[config.mk]
export PLATFORM = ihp-sg13g2
export DESIGN_NAME = tdm_demux4
export DESIGN_NICKNAME = d
export VERILOG_FILES = /design/src/rtl/tdm_pkg.sv /design/src/rtl/tdm_slot_counter.sv /design/src/rtl/tdm_demux4.sv
export SDC_FILE = /design/constraint.sdc
export NUM_CORES = 1
export LEC_CHECK = 0
export CAP_MARGIN = 15
export CORE_MARGIN = 20
export CORE_UTILIZATION = 30
export DETAILED_ROUTE_END_ITERATION = 16
export DONT_BUFFER_PORTS = 1
export PLACE_DENSITY = 0.57
export SETUP_SLACK_MARGIN = 0.3
export SYNTH_ARGS = -nofsm -noshare
export SYNTH_HDL_FRONTEND = slang
export SYNTH_HIERARCHICAL = 1
export SYNTH_SLANG_ARGS = --single-unit
[constraint.sdc]
create_clock -name clk -period 1 [get_ports clk]
set_clock_uncertainty 0.2 [all_clocks]
set_input_delay 0.05 -clock clk [delete_from_list [all_inputs] [get_ports clk]]
set_output_delay 0.05 -clock clk [all_outputs]
set_load 0.05 [all_outputs]
[src/rtl/tdm_pkg.sv]
// tdm_pkg: shared state type, default sizes and slot-width helper for the TDM demux
package tdm_pkg;
  typedef enum logic {UNLOCKED, LOCKED} state_t;
  localparam int WIDTH_DEF = 4;
  localparam int NCH_DEF = 4;
  function automatic int slot_w(input int n);
    return (n < 2) ? 1 : $clog2(n);
  endfunction
endpackage

[src/rtl/tdm_slot_counter.sv]
// tdm_slot_counter: modulo-NCH slot index with enable, clear-to-0, load-to-1 and wrap flag
module tdm_slot_counter
  import tdm_pkg::*;
#(
  parameter int NCH = NCH_DEF,
  parameter int SW = slot_w(NCH)
) (
  input  logic          clk,
  input  logic          reset,
  input  logic          en_i,
  input  logic          load_i,
  input  logic          clr_i,
  output logic [SW-1:0] slot_o,
  output logic          wrap_o
);
  logic [SW-1:0] slot_q, slot_d;
  assign wrap_o = slot_q == SW'(NCH - 1);
  assign slot_o = slot_q;
  // clear beats load beats count; wrap back to 0 after the last slot
  always_comb
    slot_d = clr_i ? '0 : load_i ? SW'(1) : en_i ? (wrap_o ? '0 : slot_q + 1'b1) : slot_q;
  // slot register, async reset to slot 0
  always_ff @(posedge clk or posedge reset)
    if (reset) slot_q <= '0;
    else slot_q <= slot_d;
endmodule

[src/rtl/tdm_demux4.sv]
// tdm_demux4: TDM receive demux, sync-aligned, atomic frame publish; TDM_DEMUX_SYNC_CHECK_EN enables sync checking
module tdm_demux4
  import tdm_pkg::*;
#(
  parameter int WIDTH = WIDTH_DEF,
  parameter int NCH = NCH_DEF
) (
  input  logic                 clk,
  input  logic                 reset,
  input  logic                 en,
  input  logic                 sync,
  input  logic [WIDTH-1:0]     d,
  output logic [NCH*WIDTH-1:0] q,
  output logic                 valid,
  output logic                 locked,
  output logic                 err
);
  localparam int SW = slot_w(NCH);
  state_t state_q, state_d;
  logic [NCH-1:0][WIDTH-1:0] shadow_q, shadow_d;
  logic [NCH*WIDTH-1:0] frame_q, frame_d;
  logic valid_q, valid_d, err_q, err_d;
  logic [SW-1:0] slot;
  logic wrap, take, miss, early, start, step;
  tdm_slot_counter #(.NCH(NCH), .SW(SW)) u_cnt (
    .clk(clk),
    .reset(reset),
    .en_i(step),
    .load_i(start),
    .clr_i(miss),
    .slot_o(slot),
    .wrap_o(wrap)
  );
  // decode the slot event, then steer d into shadow or publish the whole frame
  always_comb begin
    take = en && state_q == LOCKED;
`ifdef TDM_DEMUX_SYNC_CHECK_EN
    miss = take && slot == '0 && !sync;
    early = take && sync && slot != '0;
`else
    miss = 1'b0;
    early = 1'b0;
`endif
    start = (en && sync && state_q == UNLOCKED) || early;
    step = take && !miss && !early;
    shadow_d = shadow_q;
    if (start) shadow_d[0] = d;
    else if (step) shadow_d[slot] = d;
    frame_d = (step && wrap) ? {d, shadow_q[NCH-2:0]} : frame_q;
    valid_d = step && wrap;
    err_d = miss || early;
    state_d = start ? LOCKED : miss ? UNLOCKED : state_q;
  end
  // FSM state and registered outputs; reset discards any partial frame
  always_ff @(posedge clk or posedge reset)
    if (reset) begin
      state_q <= UNLOCKED;
      shadow_q <= '0;
      frame_q <= '0;
      valid_q <= 1'b0;
      err_q <= 1'b0;
    end else begin
      state_q <= state_d;
      shadow_q <= shadow_d;
      frame_q <= frame_d;
      valid_q <= valid_d;
      err_q <= err_d;
    end
  assign q = frame_q;
  assign valid = valid_q;
  assign locked = state_q == LOCKED;
  assign err = err_q;
endmodule

==> run summary, run 1 <==
Clk buf depth: 2
Initial drt markers: 29
Status: finished, violations left
Worst Setup End Kind: register
Initial antenna violation count: 0
Total Wirelength: 4350 um
Mapped Area: 2360 um^2
Minimum clock period after layout: 985 ps
Skew-Pair Late Insertion Delay: 220 ps
Req. time, crit path: 900 ps
Sw frac: 0.234
Num CTS Buffers: 9
CTS tree: built
Clock power share: 0.158
Total GRT Usage: 0.0387
DIE AREA: 16,600 um^2
Pin count of the biggest net entering global routing: 9
Peak supply drop: 5.23 mV
IO Port Bufs: 0
DR pass1 iterations: 3
Max-fanout violation count: 0
Via count: 834
Vias in the first global route: 875
Tcrit/Tclk final: 0.985
Post-synth top area cell: dfrbpq_1
P_int: 3470 uW
Share of cells above drive strength 1: 0.451
CP Max Fanout: 4
Yosys warning total: 4
Slew @ Worst Pin: 172 ps
H-tree depth: 3
Fin cells: 162
Crit path arrival time: 890 ps
Hold_ws: -65.4 ps
Clock slew at reported path FFs: 40 ps
Violated checks: negative hold slack
Antenna viol nets, final: 0
CTS Root Cell: buf_4
Initial core utilization: 0.321
Synth Register Bits: 32
DRC viols: 0
Tap cells: 0
PwrDens: 1320 nW/um^2
Synthesized area per cell: 27.1 um^2
Placeable Area: 7340 um^2
DPL Wire Length: 2860 um
Worst min-delay path class: input pin to register
Placer congestion estimate: 0.475
Num rows: 22
Max frequency: 1020 MHz
Synthesized instance count: 87
Comb pwr share: 0.288
First-pass GRT wire length: 6410 um
Number of max-cap violations: 0
Flop pwr share: 0.553
Yosys top cell area share: 0.665
Diode count: 0
Global route overflow: 0
Synth area leaders: dfrbpq_1 (66%), mux2_1 (16%), mux2_2 (5.9%)
Die X: 129 um
Leakage power: 0.275 uW
NumNets Final: 165
Clk sink count: 32
WL/cell: 26.9 um
Slew Limit Fails: 0
Seq/Total Area, Yosys: 0.665
Inst Count DP: 115
Final setup fails: 0
Power after layout: 4540 uW
Worst rel slew slack: 0.932
I/O pin count: 27
Switch Pwr: 1060 uW
Vias per cell: 5.15
CP startpoint kind: register
RSZ-0062 raised after global routing: true
Die height: 129 um
WS Path Type: register to register
Area Growth Syn to Fin: 45.8%
Synth cell types: 19
Fin. Hold Viols: 15
[cell usage after synthesis]
cell type  instances
xnor2_1            1
buf_8              1
inv_4              1
nand2_1            1
nand2_2            3
nand3b_1           1
xor2_1             1
nor3_2             2
and3_1             1
and2_1             1
o21ai_1            1
dfrbpq_1          32
mux2_2             7
inv_1              6
a21oi_1            1
mux2_1            21
buf_1              2
nand2b_1           3
tielo              1
[logic make-up after synthesis]
kind of cell / Yosys count / share of synthesized area
DFF: 32 / 0.665
muxes: 28 / 0.221
and+or+nand+nor: 12 / 0.0569
buffers and inverters: 10 / 0.0346
AOI/OAI and AO/OA: 2 / 0.00769
xor gates and xnor gates: 2 / 0.0123
other: 1 / 0.00308
[cell usage in the layout, fill, tap and decap left out, types with 2 or more instances in the layout]
cell / Yosys / routed
buf_4: 0 / 9
dfrbpq_2: 0 / 20
inv_4: 1 / 3
tielo: 1 / 3
buf_8: 1 / 23
buf_1: 2 / 34
nor3_2: 2 / 2
dlygate4sd3_1: 0 / 5
buf_2: 0 / 4
nand2_2: 3 / 3
nand2b_1: 3 / 3
mux2_2: 7 / 7
mux2_1: 21 / 21
inv_1: 6 / 4
dfrbpq_1: 32 / 12
[stage by stage]
stage               worst slack, ps  setup TNS (ps)  utilization  instance area, um^2
global placement               8.83               0        0.350                 2570
detailed placement            -9.04           -42.2        0.350                 2570
CTS                           -8.63           -28.6        0.446                 3280
floorplan                      -105           -1790            -                 2380
global route                  -31.7            -463        0.468                 3440
finish                         15.3               0        0.468                 3440
[final timing paths]
check                      slack [ps]                   startpoint  depth (start not counted)                           to
max in group asynchronous         340                        reset                          3            q[12]$_DFFE_PP0P_
setup reg to reg                   20  u_cnt/slot_o[0]$_DFFE_PP0P_                          4      shadow_q[3]$_DFFE_PP0P_
hold / removal                    -70                         sync                          5  u_cnt/slot_o[0]$_DFFE_PP0P_
min in group asynchronous          30                        reset                          2           locked$_DFFE_PP0P_
hold reg to reg                   120      shadow_q[7]$_DFFE_PP0P_                          1      shadow_q[7]$_DFFE_PP0P_
setup / recovery                   20  u_cnt/slot_o[0]$_DFFE_PP0P_                          4      shadow_q[3]$_DFFE_PP0P_
[sequential cells by signal (all words and copies together) (netlist names)]
name,flops
u_cnt/slot_o,2
shadow_q,12
q,16
locked,1
valid,1
[worst max-delay path, cell delays in order, from the launching register on]
cell and delay, ps:
dfrbpq_2 200, nand2b_1 90, o21ai_1 90, buf_2 130, mux2_1 160
[final cells by class]
cell class / instances / area, um^2
fill: 418 / 3900
tie: 3 / 21.8
multi-input combinational: 44 / 708
clock buffer: 16 / 181
sequential: 32 / 1600
inverter: 7 / 54.4
timing repair buffer: 60 / 871
[per-layer routing]
layer | wire length, um | GRT usage | vias up
Metal1 | - | - | 464
Metal2 | 2470 | 0.100 | 368
Metal4 | 11 | 0 | 0
Metal5 | 0 | 0 | -
Metal3 | 1870 | 0.0596 | 2
[what timing repair did]
item,4_1_cts,5_1_grt
setup buffers,13,12
endpoints found under the setup margin,50,76
endpoints found under the hold margin,30,16
hold buffers,5,1
resized for setup,76,11
pin swaps,2,2
[power groups by stage]
stage	Combinational [uW]	Clock, uW	Sequential, uW
floorplan	282	0	2770
global placement	828	0	2430
detailed placement	830	0	2450
CTS	1280	732	2510
global route	1370	797	2550
finish	1310	718	2510
(Power assumes the default switching activity.)
==> run 2, diff against run 1 <==
ABC_CLOCK_PERIOD_IN_PS = 1000   (was default)
CELL_PAD_IN_SITES_DETAIL_PLACEMENT = 1   (was default)
CELL_PAD_IN_SITES_GLOBAL_PLACEMENT = 2   (was default)
MAX_ROUTING_LAYER = Metal4   (was default)
PLACE_DENSITY = 0.7   (was 0.57)
==> run 2 against run 1 <==
The run ends with negative hold slack, negative setup slack unresolved. Sequential share of layout area rose by 0.90 points. Register-to-register slack got worse by 20 ps. Maximum frequency fell by 2.5%. Wire length barely moved. Power fell by 0.36%. Sequential cell count did not move. Design area fell by 2.0%. Clock-buffer cell count did not move. Largest cell class unchanged.
==> run summary, run 2 (synthesis results as in run 1) <==
Status: finished, violations left
Violated checks: negative hold slack, negative setup slack
Inst Count DP: 117
Hold_sp: sync
Clock slew at reported path FFs: 40 ps
Crit-path slowest cell: dfrbpq_2
Commonest non-fill, non-tap cell in the layout: buf_1
Tcrit/Tclk final: 1.01
CP startpoint: locked$_DFFE_PP0P_
Number of max-cap violations: 0
Comb pwr share: 0.287
Antenna viol nets, final: 0
H-tree depth: 3
Skew-Pair Late Insertion Delay: 220 ps
DRC viols: 0
Crit-path cells: nand3b_1, o21ai_1, buf_2, mux2_1
CP startpoint kind: register
Area Growth Syn to Fin: 42.9%
Placer congestion estimate: 0.599
Share of cells above drive strength 1: 0.459
Initial core utilization: 0.321
Flop pwr share: 0.554
Minimum clock period after layout: 1010 ps
NumNets Final: 162
Num rows: 22
Initial drt markers: 39
Tap cells: 0
Placeable Area: 7340 um^2
Clk buf depth: 2
First-pass GRT wire length: 6750 um
WS Path Type: register to register
Clock power share: 0.159
Peak supply drop: 8.51 mV
Switch Pwr: 1060 uW
Sw frac: 0.235
Hold_ws: -86.2 ps
Worst min-delay path class: input pin to register
Placement Cell Area: 2580 um^2
Final setup fails: 6
Die height: 129 um
Clk sink count: 32
Vias in the first global route: 925
PwrDens: 1340 nW/um^2
Via count: 808
DPL Wire Length: 2950 um
WL/cell: 27.4 um
Vias per cell: 5.08
Global route overflow: 0
Register area: 1600 um^2
Worst Setup End Kind: register
Dpl ws: -36.0 ps
Initial antenna violation count: 0
CP Max Fanout: 4
DR pass1 iterations: 4
Leakage power: 0.266 uW
FF-to-FF setup slack: -10 ps
Multi-input gate area: 708 um^2
Final WS setup: -9.61 ps
Worst rel slew slack: 0.951
Die X: 129 um
Max-fanout violation count: 0
# fillers: 464
Pin count of the biggest net entering global routing: 9
IO Port Bufs: 0
DIE AREA: 16,600 um^2
CP peak stage delay: 200 ps
Crit path arrival time: 910 ps
CTS tree: built
Crit Reg-Reg Startpoint: locked$_DFFE_PP0P_
Req. time, crit path: 900 ps
Power after layout: 4520 uW
Total Wirelength: 4350 um
Num CTS Buffers: 9
Slew Limit Fails: 0
Commonest non-fill, non-tap cells in the layout: buf_1 (32), mux2_1 (21), buf_8 (20)
Fin. Hold Viols: 13
Number of flip-flops in the largest register: 16
P_int: 3460 uW
CTS Root Cell: buf_4
I/O pin count: 27
Slew @ Worst Pin: 123 ps
RSZ-0062 raised after global routing: true
Fin cells: 159
Final Cell Area: 3370 um^2
Diode count: 0
Total GRT Usage: 0.0574
Max frequency: 990 MHz
run 2: changes by cell type in the layout (fill, tap and decap cells not counted):
cell / previous run / this run
dfrbpq_1: 12 / 13
buf_8: 23 / 20
inv_2: 0 / 3
buf_1: 34 / 32
dfrbpq_2: 20 / 19
buf_2: 4 / 6
inv_4: 3 / 2
inv_1: 4 / 2
run 2: repair_timing:
| action | CTS | global route |
|---|---|---|
| setup endpoints to repair | 50 | 78 |
| endpoints found under the hold margin | 28 | 16 |
| setup buffers | 16 | 4 |
| gates resized for setup | 76 | 9 |
| hold buffers | 5 | 1 |
run 2: final timing paths:
path	endpoint	cells past startpoint
max	shadow_q[0]$_DFFE_PP0P_	4
min	u_cnt/slot_o[0]$_DFFE_PP0P_	5
max reg2reg	shadow_q[0]$_DFFE_PP0P_	4
min reg2reg	shadow_q[9]$_DFFE_PP0P_	1
max in group asynchronous	shadow_q[0]$_DFFE_PP0P_	4
min in group asynchronous	u_cnt/slot_o[0]$_DFFE_PP0P_	2
run 2: power by group through the flow:
stage	clock (uW)	combinational, uW	sequential (uW)
after floorplan	0	282	2770
after detailed placement	0	838	2440
after CTS	739	1290	2500
after global placement	0	825	2430
after global routing	806	1370	2540
final	717	1300	2510
run 2: per-layer routing:
metal | track usage | routed length [um] | up-vias | share of wire
Metal5 | - | 0 | - | 0
Metal4 | 0 | 2 | 0 | 0.00046
Metal3 | 0.0620 | 1900 | 2 | 0.44
Metal2 | 0.109 | 2450 | 350 | 0.56
Metal1 | - | - | 456 | -
run 2: critical path, delay by kind of cell, from the launching register on:
kind	cells	cell delay (ps)
AO/OA/AOI/OAI	1	80
AND/OR/NAND/NOR	1	140
buffers and inverters	1	120
multiplexers	1	160
flip-flops	1	200
run 2: layout make-up:
class	instances	area share
flip-flops and latches	32	0.475
repair buffers	57	0.238
multi-input cells	44	0.210
clock buffers	16	0.0538
inverters	7	0.0161
tie cells	3	0.00646
run 2: per-stage QoR:
step                       util  setup TNS [ps]
after global placement    0.352            -140
after detailed placement  0.352            -550
after floorplan               -           -1790
final                     0.459           -19.9
after global routing      0.459           -1050
after CTS                 0.448            -101
==> run 3, diff against run 2 <==
ABC_CLOCK_PERIOD_IN_PS = 850   (was 1000)
clock period = 0.85 ns   (was 1 ns; I/O delays follow)
==> run 3 against run 2 <==
The flow still finishes with violations (negative hold slack, negative setup slack). Critical path depth did not move. Maximum frequency grew 0.12%. Via count is 2.6% lower. Sequential cell count did not move. Worst setup slack got worse by 150 ps. Clock-buffer cell count is the same. Sequential share of layout area grew 0.49 points. Largest power group unchanged.
==> run summary, run 3 (synthesis results as in run 1) <==
Pin count of the biggest net entering global routing: 9
Placer congestion estimate: 0.582
Final WS setup: -158 ps
Skew-Pair Late Insertion Delay: 220 ps
Fin. Hold Viols: 46
Minimum clock period after layout: 1010 ps
Initial drt markers: 32
Peak supply drop: 9.10 mV
Max-fanout violation count: 0
Placeable Area: 7340 um^2
Area Growth Syn to Fin: 41.6%
Top delay family on crit path: flip-flops
Flop pwr share: 0.556
Slew Limit Fails: 0
Comb pwr share: 0.284
Initial antenna violation count: 0
Worst Setup End Kind: register
Leakage power: 0.270 uW
CTS tree: built
Tap cells: 0
H-tree depth: 3
Slew @ Worst Pin: 114 ps
Min-Delay Endpoint: locked$_DFFE_PP0P_
Total GRT Usage: 0.0552
Crit Reg-Reg Startpoint: locked$_DFFE_PP0P_
Worst min-delay path class: input pin to register
Number of flip-flops in the largest register: 16
Commonest non-fill, non-tap cell in the layout: buf_1
Switch Pwr: 1250 uW
I/O pin count: 27
Number of max-cap violations: 0
Global route overflow: 0
Die height: 129 um
Clock slew at reported path FFs: 40 ps
Worst rel slew slack: 0.954
Dpl ws: -174 ps
Hold_ws: -264 ps
Status: finished, violations left
FF-to-FF path depth: 4
# fillers: 460
CTS Root Cell: buf_4
Hold depth: 2
Share of cells above drive strength 1: 0.503
Die X: 129 um
Violated checks: negative hold slack, negative setup slack
Diode count: 0
NumNets Final: 156
Power after layout: 5310 uW
Commonest non-fill, non-tap cells in the layout: buf_1 (30), buf_8 (23), mux2_1 (21)
DRC viols: 0
P_int: 4070 uW
WS Path Type: register to register
DPL Wire Length: 3120 um
IO Port Bufs: 0
CP peak stage delay: 200 ps
Hold_sp: en
Clk buf depth: 2
Req. time, crit path: 760 ps
Sw frac: 0.234
Max frequency: 992 MHz
Via count: 787
Clk sink count: 32
Tcrit/Tclk final: 1.19
Num CTS Buffers: 9
PwrDens: 1590 nW/um^2
R2R Path End: shadow_q[2]$_DFFE_PP0P_
CP Max Fanout: 5
CP startpoint kind: register
Crit-path slowest cell: dfrbpq_2
Buf+Inv Stages, Crit Path: 1
Vias in the first global route: 922
Vias per cell: 5.14
DR pass1 iterations: 3
WL/cell: 28.3 um
Initial core utilization: 0.321
Num rows: 22
Crit-path cells: nand3b_1, o21ai_1, buf_2, mux2_1
Multi-input gate area: 708 um^2
Antenna viol nets, final: 0
DIE AREA: 16,600 um^2
Register area: 1600 um^2
Total Wirelength: 4340 um
First-pass GRT wire length: 6620 um
Crit path arrival time: 910 ps
FF-to-FF setup slack: -160 ps
Final setup fails: 32
RSZ-0062 raised after global routing: true
Clock power share: 0.160
## run 3: through the flow
step | instances | util | instance area, um^2 | hold WS, ps | setup TNS, ps
3_5_place_dp | 120 | 0.361 | 2650 | -34.0 | -4220
6_report | 153 | 0.455 | 3340 | -264 | -4050
3_3_place_gp | 120 | 0.361 | 2650 | -40.4 | -3910
5_1_grt | 153 | 0.455 | 3340 | -280 | -5290
2_1_floorplan | 89 | - | 2380 | -54.5 | -6240
4_1_cts | 149 | 0.448 | 3290 | -264 | -4250
## run 3: per-layer routing
layer / GRT usage / vias to the layer above / wire length [um]
Metal5: - / - / 0
Metal4: 0 / 0 / 4
Metal3: 0.0646 / 2 / 1880
Metal2: 0.0979 / 340 / 2450
Metal1: - / 445 / -
## run 3: power groups by stage
| stage | Sequential (uW) | Clock, uW | Combinational, uW |
|---|---|---|---|
| 3_3_place_gp | 2860 | 0 | 991 |
| 4_1_cts | 2960 | 873 | 1510 |
| 2_1_floorplan | 3260 | 0 | 332 |
| 6_report | 2950 | 851 | 1510 |
| 5_1_grt | 3000 | 953 | 1590 |
| 3_5_place_dp | 2890 | 0 | 1000 |
## run 3: how the worst max path moves through the flow
stage	start	endpoint	cells past startpoint
floorplan	locked$_DFFE_PP0P_	q[0]$_DFFE_PP0P_	5
global placement	u_cnt/slot_o[1]$_DFFE_PP0P_	q[4]$_DFFE_PP0P_	4
detailed placement	u_cnt/slot_o[1]$_DFFE_PP0P_	shadow_q[1]$_DFFE_PP0P_	4
CTS	locked$_DFFE_PP0P_	shadow_q[1]$_DFFE_PP0P_	4
global route	locked$_DFFE_PP0P_	shadow_q[1]$_DFFE_PP0P_	4
finish	locked$_DFFE_PP0P_	shadow_q[2]$_DFFE_PP0P_	4
## run 3: layout make-up
class                           count  share of cell area
Timing Repair Buffer               51               0.229
Tie cell                            3             0.00652
Inverter                            7              0.0179
Multi-Input combinational cell     44               0.212
Clock buffer                       16              0.0543
Sequential cell                    32               0.480
## run 3: timing repair
item                                   4_1_cts  5_1_grt
setup endpoints to repair                   50       50
endpoints found under the hold margin       46       46
resized for setup                           80        4
pin swaps                                    0        0
setup buffers                               13        4
